File: src/rtl/mem_access_unit.sv
// Byte-serial load/store sequencer between the execute stage and a byte-wide data memory.
// Transfers are big-endian: the lowest address carries the most significant byte.
module mem_access_unit #(
    parameter int ADDR_W = 32
) (
    input  logic              clk,
    input  logic              rst,
    input  logic              req_valid,
    output logic              req_ready,
    input  logic              req_wr,
    input  logic [1:0]        req_size,
    input  logic              req_signed,
    input  logic [ADDR_W-1:0] req_addr,
    input  logic [31:0]       req_wdata,
    output logic              resp_valid,
    output logic [31:0]       resp_rdata,
    output logic              resp_err,
    output logic [ADDR_W-1:0] mem_addr,
    output logic [7:0]        mem_wdata,
    output logic              mem_we,
    input  logic [7:0]        mem_rdata
);

    typedef enum logic [1:0] {
        IDLE  = 2'd0,
        ISSUE = 2'd1,
        LAST  = 2'd2,
        RESP  = 2'd3
    } state_t;

    state_t              state_q, state_d;
    logic [1:0]          cnt_q, cnt_d;
    logic                wr_q, wr_d;
    logic [1:0]          size_q, size_d;
    logic                sgn_q, sgn_d;
    logic [ADDR_W-1:0]   base_q, base_d;
    logic [31:0]         wdata_q, wdata_d;
    logic [31:0]         asm_q, asm_d;
    logic                resp_valid_q, resp_valid_d;
    logic                resp_err_q, resp_err_d;
    logic [31:0]         resp_rdata_q, resp_rdata_d;

    logic                accept_s;
    logic                misaligned_s;
    logic [1:0]          last_idx_s;
    logic [1:0]          byte_sel_s;
    logic [31:0]         asm_shift_s;

    function automatic logic is_misaligned(input logic [1:0] size, input logic [1:0] lsb);
        logic bad;
        case (size)
            2'b00:   bad = 1'b0;
            2'b01:   bad = lsb[0];
            2'b10:   bad = (lsb != 2'b00);
            default: bad = 1'b1;
        endcase
        return bad;
    endfunction

    function automatic logic [31:0] load_extend(input logic [31:0] raw, input logic [1:0] size,
                                                input logic sgn);
        logic [31:0] res;
        case (size)
            2'b00:   res = {{24{sgn & raw[7]}}, raw[7:0]};
            2'b01:   res = {{16{sgn & raw[15]}}, raw[15:0]};
            default: res = raw;
        endcase
        return res;
    endfunction

    assign accept_s     = req_valid && (state_q == IDLE);
    assign misaligned_s = is_misaligned(req_size, req_addr[1:0]);
    // Index of the final byte: byte 0, half 1, word 3.
    assign last_idx_s   = {size_q[1], size_q[1] | size_q[0]};
    assign byte_sel_s   = last_idx_s - cnt_q;
    assign asm_shift_s  = {asm_q[23:0], mem_rdata};

    // State and datapath registers with synchronous reset.
    always_ff @(posedge clk) begin
        if (rst) begin
            state_q      <= IDLE;
            cnt_q        <= 2'd0;
            wr_q         <= 1'b0;
            size_q       <= 2'b00;
            sgn_q        <= 1'b0;
            base_q       <= '0;
            wdata_q      <= 32'd0;
            asm_q        <= 32'd0;
            resp_valid_q <= 1'b0;
            resp_err_q   <= 1'b0;
            resp_rdata_q <= 32'd0;
        end else begin
            state_q      <= state_d;
            cnt_q        <= cnt_d;
            wr_q         <= wr_d;
            size_q       <= size_d;
            sgn_q        <= sgn_d;
            base_q       <= base_d;
            wdata_q      <= wdata_d;
            asm_q        <= asm_d;
            resp_valid_q <= resp_valid_d;
            resp_err_q   <= resp_err_d;
            resp_rdata_q <= resp_rdata_d;
        end
    end

    // Next-state logic.
    always_comb begin
        state_d = state_q;
        case (state_q)
            IDLE: begin
                if (accept_s) begin
                    state_d = misaligned_s ? RESP : ISSUE;
                end else begin
                    state_d = IDLE;
                end
            end
            ISSUE: begin
                if (cnt_q == last_idx_s) begin
                    state_d = LAST;
                end else begin
                    state_d = ISSUE;
                end
            end
            LAST:    state_d = RESP;
            RESP:    state_d = IDLE;
            default: state_d = IDLE;
        endcase
    end

    // Request latch, byte counter, load assembly and registered response.
    always_comb begin
        cnt_d        = cnt_q;
        wr_d         = wr_q;
        size_d       = size_q;
        sgn_d        = sgn_q;
        base_d       = base_q;
        wdata_d      = wdata_q;
        asm_d        = asm_q;
        resp_valid_d = 1'b0;
        resp_err_d   = 1'b0;
        resp_rdata_d = 32'd0;
        case (state_q)
            IDLE: begin
                if (accept_s) begin
                    cnt_d   = 2'd0;
                    wr_d    = req_wr;
                    size_d  = req_size;
                    sgn_d   = req_signed;
                    base_d  = req_addr;
                    wdata_d = req_wdata;
                    asm_d   = 32'd0;
                    if (misaligned_s) begin
                        resp_valid_d = 1'b1;
                        resp_err_d   = 1'b1;
                    end else begin
                        resp_valid_d = 1'b0;
                    end
                end else begin
                    cnt_d = cnt_q;
                end
            end
            ISSUE: begin
                if (cnt_q != last_idx_s) begin
                    cnt_d = cnt_q + 2'd1;
                end else begin
                    cnt_d = cnt_q;
                end
                // Byte issued in the previous cycle arrives now.
                if (!wr_q && (cnt_q != 2'd0)) begin
                    asm_d = asm_shift_s;
                end else begin
                    asm_d = asm_q;
                end
            end
            LAST: begin
                resp_valid_d = 1'b1;
                if (!wr_q) begin
                    asm_d        = asm_shift_s;
                    resp_rdata_d = load_extend(asm_shift_s, size_q, sgn_q);
                end else begin
                    resp_rdata_d = 32'd0;
                end
            end
            RESP:    resp_valid_d = 1'b0;
            default: resp_valid_d = 1'b0;
        endcase
    end

    // Memory-side and handshake outputs decoded from registered state.
    always_comb begin
        req_ready = (state_q == IDLE);
        mem_addr  = '0;
        mem_wdata = 8'd0;
        mem_we    = 1'b0;
        case (state_q)
            ISSUE: begin
                mem_addr = base_q + ADDR_W'(cnt_q);
                if (wr_q) begin
                    mem_wdata = wdata_q[{byte_sel_s, 3'b000} +: 8];
                    mem_we    = !rst;
                end else begin
                    mem_wdata = 8'd0;
                end
            end
            LAST:    mem_addr = base_q + ADDR_W'(cnt_q);
            default: mem_addr = '0;
        endcase
    end

    assign resp_valid = resp_valid_q;
    assign resp_err   = resp_err_q;
    assign resp_rdata = resp_rdata_q;

endmodule
File: config.mk
export PLATFORM = ihp-sg13g2
export DESIGN_NAME = mem_access_unit
export DESIGN_NICKNAME = d
export VERILOG_FILES = /design/src/rtl/mem_access_unit.sv
export SDC_FILE = /design/constraint.sdc
export NUM_CORES = 1
export LEC_CHECK = 0
export BUFFER_PORTS_ARGS = -buffer_cell sg13g2_buf_2
export CELL_PAD_IN_SITES_DETAIL_PLACEMENT = 0
export CELL_PAD_IN_SITES_GLOBAL_PLACEMENT = 1
export CORE_ASPECT_RATIO = 0.75
export CORE_MARGIN = 20
export CORE_UTILIZATION = 39
export DETAILED_ROUTE_END_ITERATION = 6
export PLACE_DENSITY = 0.8
export SLEW_MARGIN = 20
export SYNTH_ARGS = -nofsm -noshare
export SYNTH_HDL_FRONTEND = slang
export SYNTH_SLANG_ARGS = --single-unit
File: constraint.sdc
create_clock -name clk -period 1.23 [get_ports clk]
set_input_delay 0.246 -clock clk [delete_from_list [all_inputs] [get_ports clk]]
set_output_delay 0.246 -clock clk [all_outputs]
set_load 0.02 [all_outputs]
==> Yosys cells after proc, flatten, opt, wreduce, memory -nomap -nowiden <==
Index checks and enable logic that the tools add are counted.
{ "classes": {"addsub": 3, "n_eq_ne": 12, "n_shift": 1, "n_mux": 21, "bitwise": 5, "n_reduce_logical": 17} }
{ "op_table": {"columns": ["operator", "n"], "rows": [
  ["24-bit two-way mux", 3],
  ["24-bit one-hot mux with 3 select lines", 1],
  ["32-bit one-hot mux with 2 select lines", 1],
  ["32-bit by 2-bit adder with 32-bit output", 1],
  ["32-bit two-way mux", 1],
  ["32-bit by 6-bit indexed part select with 8-bit output", 1],
  ["8-bit two-way mux", 2],
  ["2-bit two-way mux", 5],
  ["2-bit one-hot mux with 4 select lines", 1],
  ["2-bit by 1-bit equality test with 1-bit output, second input constant", 3],
  ["2-bit equality test, second input constant", 3],
  ["2-bit zero test", 3],
  ["2-bit != test, second input constant", 3],
  ["2-bit nonzero test", 3],
  ["1-bit two-way mux", 4],
  ["2-bit one-hot mux with 2 select lines", 1],
  ["4-bit AND reduction", 1],
  ["2-bit OR reduction", 2],
  ["1-bit one-hot mux with 3 select lines", 1],
  ["3-bit AND reduction", 1],
  ["3-bit nonzero test", 1],
  ["3-bit OR reduction", 1],
  ["2-bit by 1-bit adder with 2-bit output, second input constant", 1],
  ["1-bit bitwise AND", 2],
  ["other kinds (10)", 13]
]} }
{ "totals": {"ff_bits": 130, "input_bits": 79, "out_inout_bits": 76, "elab_cells": 70} }

==> Logic depth before layout (Yosys ltp) <==
Gate-level depths: netlist of run 1.
{ "depth": {"ltp_word": 5, "mapped_depth": 9, "mapped_depth_nobuf": 5} }

==> Worst setup path after synthesis of run 1 <==
Ideal clock, no wire load.
{ "synth_path": {"kind": "reg2out", "startpoint": "register base_q[3]", "endpoint": "output mem_addr[30]", "arrival_time_ns": 1.117, "required_ns": 0.984, "path_slack_ns": -0.133, "path_stages_with_launch": 9, "n_path_buf": 3, "cell_sequence": "dfrbpq_1 > and2_1 > nand4_1 > buf_4 > nand3b_1 > buf_4 > buf_8 > or3_1 > a21oi_1"} }
{ "synth_via": {"elab_chain_cells": 2} }
{ "synth_rtl": {"columns": ["element", "line_no", "text"], "rows": [
  ["start, declared", "36", "logic [ADDR_W-1:0] base_q, base_d;"],
  ["start signal, assigned", "98", "base_q <= base_d;"],
  ["32-bit by 2-bit adder with 32-bit output", "198, 206", null],
  ["32-bit two-way mux", null, null],
  ["end, declared", "18", "output logic [ADDR_W-1:0] mem_addr,"]
]} }
Every way passes these cells.

==> Worst setup path after layout of run 1 <==
{ "layout_path": {"startpoint": "register base_q[13]", "endpoint": "output mem_addr[27]"} }
Same word-level chain as after synthesis.

==> metrics.cfg, run 1 <==
[final_layout]
fillers = 1604
drive_gt1_share_pct = 27.62
stdcell_area_um2 = 17630
layoutNonFillerInstCount = 1191
diodes = 0
area_growth_pct = 44.84
multiInputGateArea_um2 = 5338
regArea_um2 = 6378
fin_nets = 1270

[logic_synthesis]
synthTopCellsByCount = nand2_1 (189), a21oi_1 (132), dfrbpq_1 (130), buf_1 (44), nand3_1 (44)
ys_ff_latch = 130
synth_area_per_cell_um2 = 15.89
synth_area_um2 = 12170
synth-warning-count = 1
synth_top_area_share_pct = 52.31
synth.distinct_cells = 32
synthCells = 766
seq_area_frac_synth_pct = 52.31
ys.flop_type = dfrbpq_1
synth_most_common_cell = nand2_1
yosysTopAreaCell = dfrbpq_1
synthTopCellsByArea = dfrbpq_1 (52%), nand2_1 (11%), a21oi_1 (9.8%)

[clock_tree]
root_buffer = buf_8
cts.path.max_buffers = 3
numCtsBuffers = 49
clock_latency_ns = 0.36
cts_tree = built
path_clk_slew_ns = 0.02
cts.htree.levels = 5
hold_buffers = 0
cts.sinks = 130

[die]
fp.dieH_um = 193.0
fp.dieW_um = 244.0
boundaryPins = 155
die_area_um2 = 47100
initial_core_util_pct = 40.58
fp-row-count = 39
n_tap_cell = 0
core_area_um2 = 30000

[worst_setup_path]
critPathRequiredTime_ns = 0.98
crit_arrival_ns = 1.60
r2r_slack_ns = 0.08
r2r_start = cnt_q[0]$_SDFFE_PP0P_
crit_buf_inv = 2
cp_slowest_cell = mux2_2
worstSetupPathType = flop to output port
r2r-end = asm_q[14]$_SDFFE_PP0P_
startpoint_type = flop
rr_worst_depth = 8
crit_start = base_q[13]$_SDFFE_PP0P_
max_stage_delay_ns = 0.22
cpLargestDelayFamily = simple AND/OR/NAND/NOR gates
crit_top_cell = nor4_2
path_cells = nand4_1 -> nor4_2 -> nand3b_1 -> buf_4 -> nor4_2 -> mux2_2 -> buf_8
worst-path-max-fanout = 5
endpoint_kind = output port

[timing]
worst_pin_slew_ns = 0.1829
hold_viol_final = 0
slew_headroom_pct = 92.71
fin_ws_ns = -0.6142
rsz0062_at_grt = true
report.final.slew_viol_count = 0
timing.fmax_mhz = 542.2
skew_ns = 0.004358
min_period_ns = 1.844
setup_viol = 40
post-route-period-util_pct = 149.9
drv_fanout = 1

[pwr]
switching_share_pct = 19.75
leakage_nw = 898.1
internal_power_mw = 10.69
pwr-share-clk_pct = 40.6
switchingPower_mw = 2.632
max-vdd-ir-drop_mv = 32.18
power_frac_seq_pct = 46.6
p_per_area_nw_per_um2 = 755.5
power_frac_comb_pct = 12.8

[place]
place.gp.congestion = 0.5385
placed_area_um2 = 15220
port_buffers = 154
dp_cells = 1126
dp_hpwl_um = 22470

[global_route]
grt_pass1_wl_um = 42720
track_usage_pct = 7.881
antenna_found_initial = 0
grt-ovfl-total = 0
grt_pass1_vias = 6506
grt_max_degree = 17

[run_status]
violations = fanout limit, setup timing
status = finished, violations left

[routing]
metal4WireLength_um = 123
drt-pass1-iter-count = 4
viasPerCell = 5.135
drc = 0
wl_um = 28260
antenna_left = 0
dr_wl_metal3_um = 13170
wire_per_inst_um = 23.73
drt-metal2-wl_um = 14960
vias = 6116
drt_iter0_drc = 223

[hold_path]
whs_endpoint = resp_rdata[0]$_SDFF_PP0_
min_from = mem_rdata[0]
hold_class = input pin to flop
hold_path_depth = 2

[job]
maxCapViolations = 0

power groups by stage:
stage	clock network (mW)	logic, mW	registers (mW)
after global routing	5.67	1.88	6.23
final	5.41	1.70	6.21
after global placement	0	1.53	6.25
after CTS	5.46	1.60	6.21
after detailed placement	0	1.54	6.25
after floorplan	0	0.931	6.24
flip-flops by register name, summed over array words and instances (netlist names), 2 cells and up:
register,flops
base_q,32
asm_q,24
wdata_q,32
resp_rdata,32
size_q,2
state_q,2
cnt_q,2
kinds of logic (layout without fill, tap and decap cells):
group,after synthesis,in the layout,synth area share [%]
simple gates,344,344,23.31
compound gates,175,175,13.52
flops,130,130,52.31
buf+inv,80,376,6.155
xor+xnor,24,24,2.861
mux,12,12,1.788
other cells,1,130,0.05961
worst max-delay path by stage:
stage / to / slack [ns] / depth (start not counted)
3_3_place_gp: mem_addr[27] / -0.24 / 7
6_report: mem_addr[27] / -0.61 / 7
2_1_floorplan: mem_addr[29] / -0.11 / 7
3_5_place_dp: mem_addr[13] / -0.24 / 8
5_1_grt: mem_addr[25] / -0.73 / 8
4_1_cts: mem_addr[30] / -0.63 / 8
layer usage:
| layer | part of all wire [%] | up-vias | global-route usage [%] |
|---|---|---|---|
| Metal2 | 53 | 2673 | 18.25 |
| Metal1 | - | 3409 | - |
| Metal4 | 0.44 | 0 | 0 |
| Metal3 | 47 | 34 | 13.72 |
| Metal5 | 0 | - | 0 |
what timing repair did:
action / CTS / global route
endpoints found under the setup margin: 64 / 75
hold endpoints to repair: 0 / 0
pin swaps: 29 / 23
setup buffers: 6 / 10
gates resized for setup: 63 / 43
cells in the final DEF, fill, tap and decap left out, drive strengths merged, types with 5 or more instances in the layout:
cell | synthesis | final
mux2 | 12 | 12
buf | 70 | 364
nand4 | 12 | 12
o21ai | 29 | 29
nand2 | 189 | 189
or2 | 5 | 5
a21oi | 135 | 135
and2 | 16 | 16
dfrbpq | 130 | 130
nor2 | 39 | 39
xnor2 | 20 | 20
nor3 | 8 | 8
tiehi | 1 | 130
nand3 | 44 | 44
inv | 10 | 12
nor4 | 14 | 14
a21o | 10 | 10
or3 | 6 | 6
metrics by stage:
| step | util (%) | TNS, ns | setup WS (ns) | total power [mW] | hold WS, ns |
|---|---|---|---|---|---|
| 2_1_floorplan | - | -0.8283 | -0.1071 | 7.174 | 0.2733 |
| 3_3_place_gp | 50.74 | -4.853 | -0.2431 | 7.771 | 0.2872 |
| 3_5_place_dp | 50.74 | -5.930 | -0.2416 | 7.787 | 0.2904 |
| 4_1_cts | 57.47 | -17.88 | -0.6314 | 13.27 | 0.01422 |
| 5_1_grt | 58.77 | -21.68 | -0.7328 | 13.77 | 0.008663 |
| 6_report | 58.77 | -17.00 | -0.6142 | 13.32 | 0.04276 |
area by class of cell:
| class | count | share of cell area [%] |
|---|---|---|
| Timing Repair Buffer | 315 | 19.30 |
| Inverter | 10 | 0.3190 |
| Multi-Input combinational cell | 555 | 30.27 |
| Tie cell | 130 | 5.350 |
| Clock buffer | 49 | 8.530 |
| Sequential cell | 130 | 36.17 |
| Clock inverter | 2 | 0.06173 |
Power figures use the tool's default switching activity.
==> run 2: changes to the inputs <==
CORE_UTILIZATION = 25   (was 39)
PLACE_DENSITY = 0.55   (was 0.8)
SLEW_MARGIN = 40   (was 20)
==> metrics.cfg, run 2 (synthesized netlist as in run 1, its figures left out) <==
[run_status]
status = finished, violations left
violations = fanout limit, setup timing

[global_route]
grt_pass1_wl_um = 47970  ; +12%
grt-ovfl-total = 0  ; unchanged
grt_max_degree = 17  ; unchanged
antenna_found_initial = 0  ; unchanged
track_usage_pct = 6.154  ; -1.7 points
grt_pass1_vias = 6934  ; +6.6%

[worst_setup_path]
critPathRequiredTime_ns = 0.98  ; about the same
worstSetupPathType = flop to output port
cp_slowest_cell = mux2_2
startpoint_type = flop
endpoint_kind = output port
cpLargestDelayFamily = simple AND/OR/NAND/NOR gates
crit_top_cell = nor4_2
cp.depth = 8  ; +1
crit_arrival_ns = 1.57  ; -0.03 ns
worst-path-max-fanout = 6  ; +1
crit_buf_inv = 3  ; +1
path_cells = nand4_1 -> buf_2 -> nor4_2 -> nand3b_1 -> buf_4 -> nor4_2 -> mux2_2 -> buf_8
rr_worst_depth = 9  ; +1
max_stage_delay_ns = 0.22  ; about the same

[timing]
min_period_ns = 1.818  ; -0.02656 ns
hold_viol_final = 0  ; unchanged
totalNegativeSetupSlack_ns = -17.44  ; -0.4324 ns
timing.fmax_mhz = 550.2  ; +1.5%
rsz0062_at_grt = true
slew_headroom_pct = 90.43  ; -2.3 points
drv_fanout = 1  ; unchanged
post-route-period-util_pct = 147.8  ; -2.2 points
worst_pin_slew_ns = 0.2401  ; +0.05716 ns
worst_hold_slack_ns = 0.03930  ; -0.003467 ns
setup_viol = 41  ; +2.5%
report.final.slew_viol_count = 0  ; unchanged
skew_ns = 0.008652  ; +0.004293 ns
fin_ws_ns = -0.5876  ; +0.02656 ns

[pwr]
total_power_mw = 13.56  ; +1.8%
max-vdd-ir-drop_mv = 14.33  ; -55%
p_per_area_nw_per_um2 = 747.8  ; -1.0%
leakage_nw = 1920  ; +110%

[die]
die_area_um2 = 68130  ; +45%
fp-row-count = 49  ; +26%
boundaryPins = 155  ; unchanged
n_tap_cell = 0  ; unchanged
initial_core_util_pct = 25.84  ; -15 points
fp.dieH_um = 231.1  ; +20%
fp.dieW_um = 294.8  ; +21%
core_area_um2 = 47120  ; +57%

[clock_tree]
hold_buffers = 0  ; unchanged
cts.htree.levels = 5  ; unchanged
cts_tree = built
cts.sinks = 130  ; unchanged
clock_latency_ns = 0.37  ; about the same
cts.path.max_buffers = 3  ; unchanged
path_clk_slew_ns = 0.03  ; about the same
root_buffer = buf_8
numCtsBuffers = 49  ; unchanged

[place]
port_buffers = 154  ; unchanged
place.gp.congestion = 0.5128  ; -4.8%
dp_hpwl_um = 25830  ; +15%

[routing]
drt-pass1-iter-count = 4  ; unchanged
wire_per_inst_um = 25.91  ; +9.2%
drc = 0  ; unchanged
drt_iter0_drc = 194  ; -13%
viasPerCell = 5.096  ; -0.76%
wl_um = 31740  ; +12%
antenna_left = 0  ; unchanged
vias = 6243  ; +2.1%

[final_layout]
area_growth_pct = 48.96
fin_nets = 1304  ; +2.7%
diodes = 0  ; unchanged
drive_gt1_share_pct = 27.84  ; +0.21 points
layout_commonest_cell = nand2_1
final_cell_mix = nand2_1 (186), buf_2 (153), tiehi (130)
fillers = 3051  ; +90%

[job]
maxCapViolations = 0  ; unchanged

[hold_path]
hold_path_depth = 2  ; unchanged
hold_class = input pin to flop

## run 2: per-stage QoR
stage	worst slack [ns]	area [um2]	utilization, %	std cells
finish	-0.5876	18130	38.49	1225
global route	-0.7285	18130	38.49	1225
CTS	-0.6271	17900	37.99	1222
detailed placement	-0.2745	15640	33.18	1151
global placement	-0.2441	15640	33.18	1151
floorplan	-0.1071	13240	-	895
## run 2: path summary, 6_finish.rpt
check                           from                         to  slack (ns)
min                     mem_rdata[2]   resp_rdata[2]$_SDFF_PP0_        0.04
max reg2reg    state_q[0]$_SDFF_PP0_     asm_q[15]$_SDFFE_PP0P_        0.01
min reg2reg   asm_q[21]$_SDFFE_PP0P_  resp_rdata[29]$_SDFF_PP0_        0.29
max          base_q[14]$_SDFFE_PP0P_               mem_addr[27]       -0.59
## run 2: routing by layer
| layer | up-vias | GRT usage (%) | wire length, um |
|---|---|---|---|
| Metal5 | - | 0 | 0 |
| Metal4 | 0 | 0.04959 | 189 |
| Metal3 | 38 | 11.25 | 15240 |
| Metal2 | 2733 | 13.48 | 16310 |
| Metal1 | 3472 | - | - |
## run 2: timing repair
| action | CTS | global route |
|---|---|---|
| setup endpoints to repair | 55 | 63 |
| cloned | 0 | 0 |
| setup buffers | 20 | 12 |
| pin swaps | 33 | 55 |
| resized for setup | 68 | 33 |
## run 2: layout make-up
type / instances / area [um2] / area share [%]
Clock buffer: 49 / 1504 / 8.294
Sequential cell: 130 / 6378 / 35.17
Timing Repair Buffer: 349 / 3870 / 21.34
Clock inverter: 2 / 10.89 / 0.06003
Multi-Input combinational cell: 555 / 5369 / 29.60
Tie cell: 130 / 943.5 / 5.203
Inverter: 10 / 59.88 / 0.3302
## run 2: worst register-to-register path: stages (launching register included)
cell	delay [ns]
dfrbpq_2	0.20
buf_1	0.08
nand2b_1	0.09
buf_1	0.09
o21ai_1	0.10
a21o_1	0.16
buf_2	0.11
buf_8	0.09
nand3_1	0.09
a21oi_1	0.07
## run 2: where the power goes
group          switching [mW]  total [mW]  internal (mW)
Combinational            1.02        1.90          0.885
Clock                    1.59        5.45           3.85
Sequential              0.108        6.21           6.10
Total                    2.72        13.6           10.8
==> run 3: changes to the inputs <==
--- a/config.mk
+++ b/config.mk
@@ -15,2 +15,3 @@
 export PLACE_DENSITY = 0.55
+export SKIP_CTS_REPAIR_TIMING = 1
 export SLEW_MARGIN = 40
--- a/constraint.sdc
+++ b/constraint.sdc
@@ -3,2 +3,2 @@
 set_output_delay 0.246 -clock clk [all_outputs]
-set_load 0.02 [all_outputs]
+set_load 0.01 [all_outputs]
==> metrics.cfg, run 3 (synthesized netlist as in run 1, its figures left out) <==
[run_status]
status = finished, violations left
violations = fanout limit, setup timing

[clock_tree]
cts_tree = built
path_clk_slew_ns = 0.02  ; about the same
cts.sinks = 130  ; unchanged
cts.path.max_buffers = 3  ; unchanged
root_buffer = buf_8
cts.htree.levels = 5  ; unchanged
numCtsBuffers = 49  ; unchanged
clock_latency_ns = 0.37  ; about the same

[timing]
min_period_ns = 1.812  ; -0.005138 ns
fin_ws_ns = -0.5825  ; +0.005138 ns
drv_fanout = 1  ; unchanged
rsz0062_at_grt = true
hold_viol_final = 0  ; unchanged
totalNegativeSetupSlack_ns = -17.02  ; +0.4162 ns
worst_pin_slew_ns = 0.2046  ; -0.03549 ns
skew_ns = 0.004784  ; -0.003867 ns
slew_headroom_pct = 91.84  ; +1.4 points
post-route-period-util_pct = 147.4  ; -0.42 points
timing.fmax_mhz = 551.7  ; +0.28%
report.final.slew_viol_count = 0  ; unchanged
setup_viol = 47  ; +15%
worst_hold_slack_ns = 0.04357  ; +0.004271 ns

[worst_setup_path]
critPathRequiredTime_ns = 0.98  ; about the same
worst-path-max-fanout = 7  ; +1
crit_start = base_q[11]$_SDFFE_PP0P_
endpoint_kind = output port
crit_arrival_ns = 1.57  ; about the same
rr_worst_depth = 10  ; +1
r2r_start = cnt_q[1]$_SDFFE_PP0P_
r2r_slack_ns = -0.01  ; -0.02 ns
startpoint_type = flop
crit_end = mem_addr[27]
r2r-end = asm_q[4]$_SDFFE_PP0P_
worstSetupPathType = flop to output port

[routing]
drt-metal2-wl_um = 16610  ; +1.9%
metal4WireLength_um = 210  ; +11%
vias = 6152  ; -1.5%
drt-pass1-iter-count = 4  ; unchanged
dr_wl_metal3_um = 15130  ; -0.74%
wire_per_inst_um = 26.43  ; +2.0%
wl_um = 31950  ; +0.68%
viasPerCell = 5.089  ; -0.15%
drc = 0  ; unchanged
antenna_left = 0  ; unchanged
highest_layer = Metal4
drt_iter0_drc = 176  ; -9.3%

[global_route]
grt_max_degree = 17  ; unchanged
grt-ovfl-total = 0  ; unchanged
grt_pass1_wl_um = 47380  ; -1.2%
antenna_found_initial = 0  ; unchanged
track_usage_pct = 6.079  ; -0.075 points
grt_pass1_vias = 6691  ; -3.5%

[die]
fp-row-count = 49  ; unchanged
core_area_um2 = 47120  ; unchanged
initial_core_util_pct = 25.84  ; unchanged
n_tap_cell = 0  ; unchanged
die_area_um2 = 68130  ; unchanged
fp.dieW_um = 294.8  ; unchanged
fp.dieH_um = 231.1  ; unchanged
boundaryPins = 155  ; unchanged

[pwr]
leakage_nw = 1919  ; about the same
p_per_area_nw_per_um2 = 756.3  ; +1.1%
total_power_mw = 13.58  ; +0.11%
max-vdd-ir-drop_mv = 26.82  ; +87%

[hold_path]
hold_class = input pin to flop
min_from = mem_rdata[2]

[final_layout]
utilization_pct = 38.10  ; -0.39 points
layout_commonest_cell = nand2_1
fin_nets = 1288  ; -1.2%
layoutNonFillerInstCount = 1209  ; -1.3%
final_cell_mix = nand2_1 (178), buf_2 (173), tiehi (130)
drive_gt1_share_pct = 28.95  ; +1.1 points
area_growth_pct = 47.45
diodes = 0  ; unchanged

[place]
port_buffers = 154  ; unchanged
dp_cells = 1138  ; -1.1%
dp_hpwl_um = 25810  ; about the same
place.gp.congestion = 0.5153  ; +0.49%

[job]
maxCapViolations = 0  ; unchanged

run 3: cell types whose count changed in the layout (fill, tap and decap cells not counted), moves of 3 or more:
| cell | delta |
|---|---|
| buf_1 | -22 |
| buf_2 | +20 |
| buf_8 | -20 |
| nor2_1 | +9 |
| nor2_2 | -9 |
| nand2_1 | -8 |
| nand2_2 | +8 |
| a21oi_1 | -7 |
| a21oi_2 | +7 |
| buf_16 | +5 |
| mux2_1 | +3 |
| mux2_2 | -3 |
run 3: routing by layer:
layer   GRT usage [%]  vias up
Metal5              0        -
Metal4              0        0
Metal3          10.93       31
Metal2          13.58     2678
Metal1              -     3443
run 3: area by class of cell:
cell class / instances / area [um2]
clock buffers: 49 / 1504
clock inverters: 2 / 10.89
fillers: 3083 / 29170
inverters: 10 / 59.88
multi-input cells: 555 / 5392
flip-flops and latches: 130 / 6379
tie cells: 130 / 943.5
repair buffers: 333 / 3661
run 3: power breakdown:
group          switching [mW]  internal, mW
sequential              0.117          6.10
combinational           0.993         0.941
clock                    1.57          3.85
run 3: worst min path at each step:
stage,cells after the start,endpoint,slack [ns]
finish,2,resp_rdata[2]$_SDFF_PP0_,0.04
CTS,2,resp_rdata[1]$_SDFF_PP0_,0.01
global placement,2,asm_q[19]$_SDFFE_PP0P_,0.29
floorplan,2,asm_q[16]$_SDFFE_PP0P_,0.27
global route,2,resp_rdata[1]$_SDFF_PP0_,0.008
detailed placement,2,wdata_q[22]$_SDFFE_PP0P_,0.29
run 3: per-stage QoR:
stage / area (um2) / setup WS [ns]
after floorplan: 13130 / -0.07961
after global placement: 15370 / -0.2748
after detailed placement: 15370 / -0.2850
after CTS: 16880 / -0.6896
after global routing: 17950 / -0.7262
final: 17950 / -0.5825
run 3: worst max-delay path, stage by stage, from the launching register on:
cell and delay [ns]:
dfrbpq_1 0.18, nand4_1 0.12, buf_4 0.10, nor4_2 0.11, nand3b_1 0.15, buf_8 0.12
nor4_2 0.13, mux2_1 0.19, buf_2 0.09
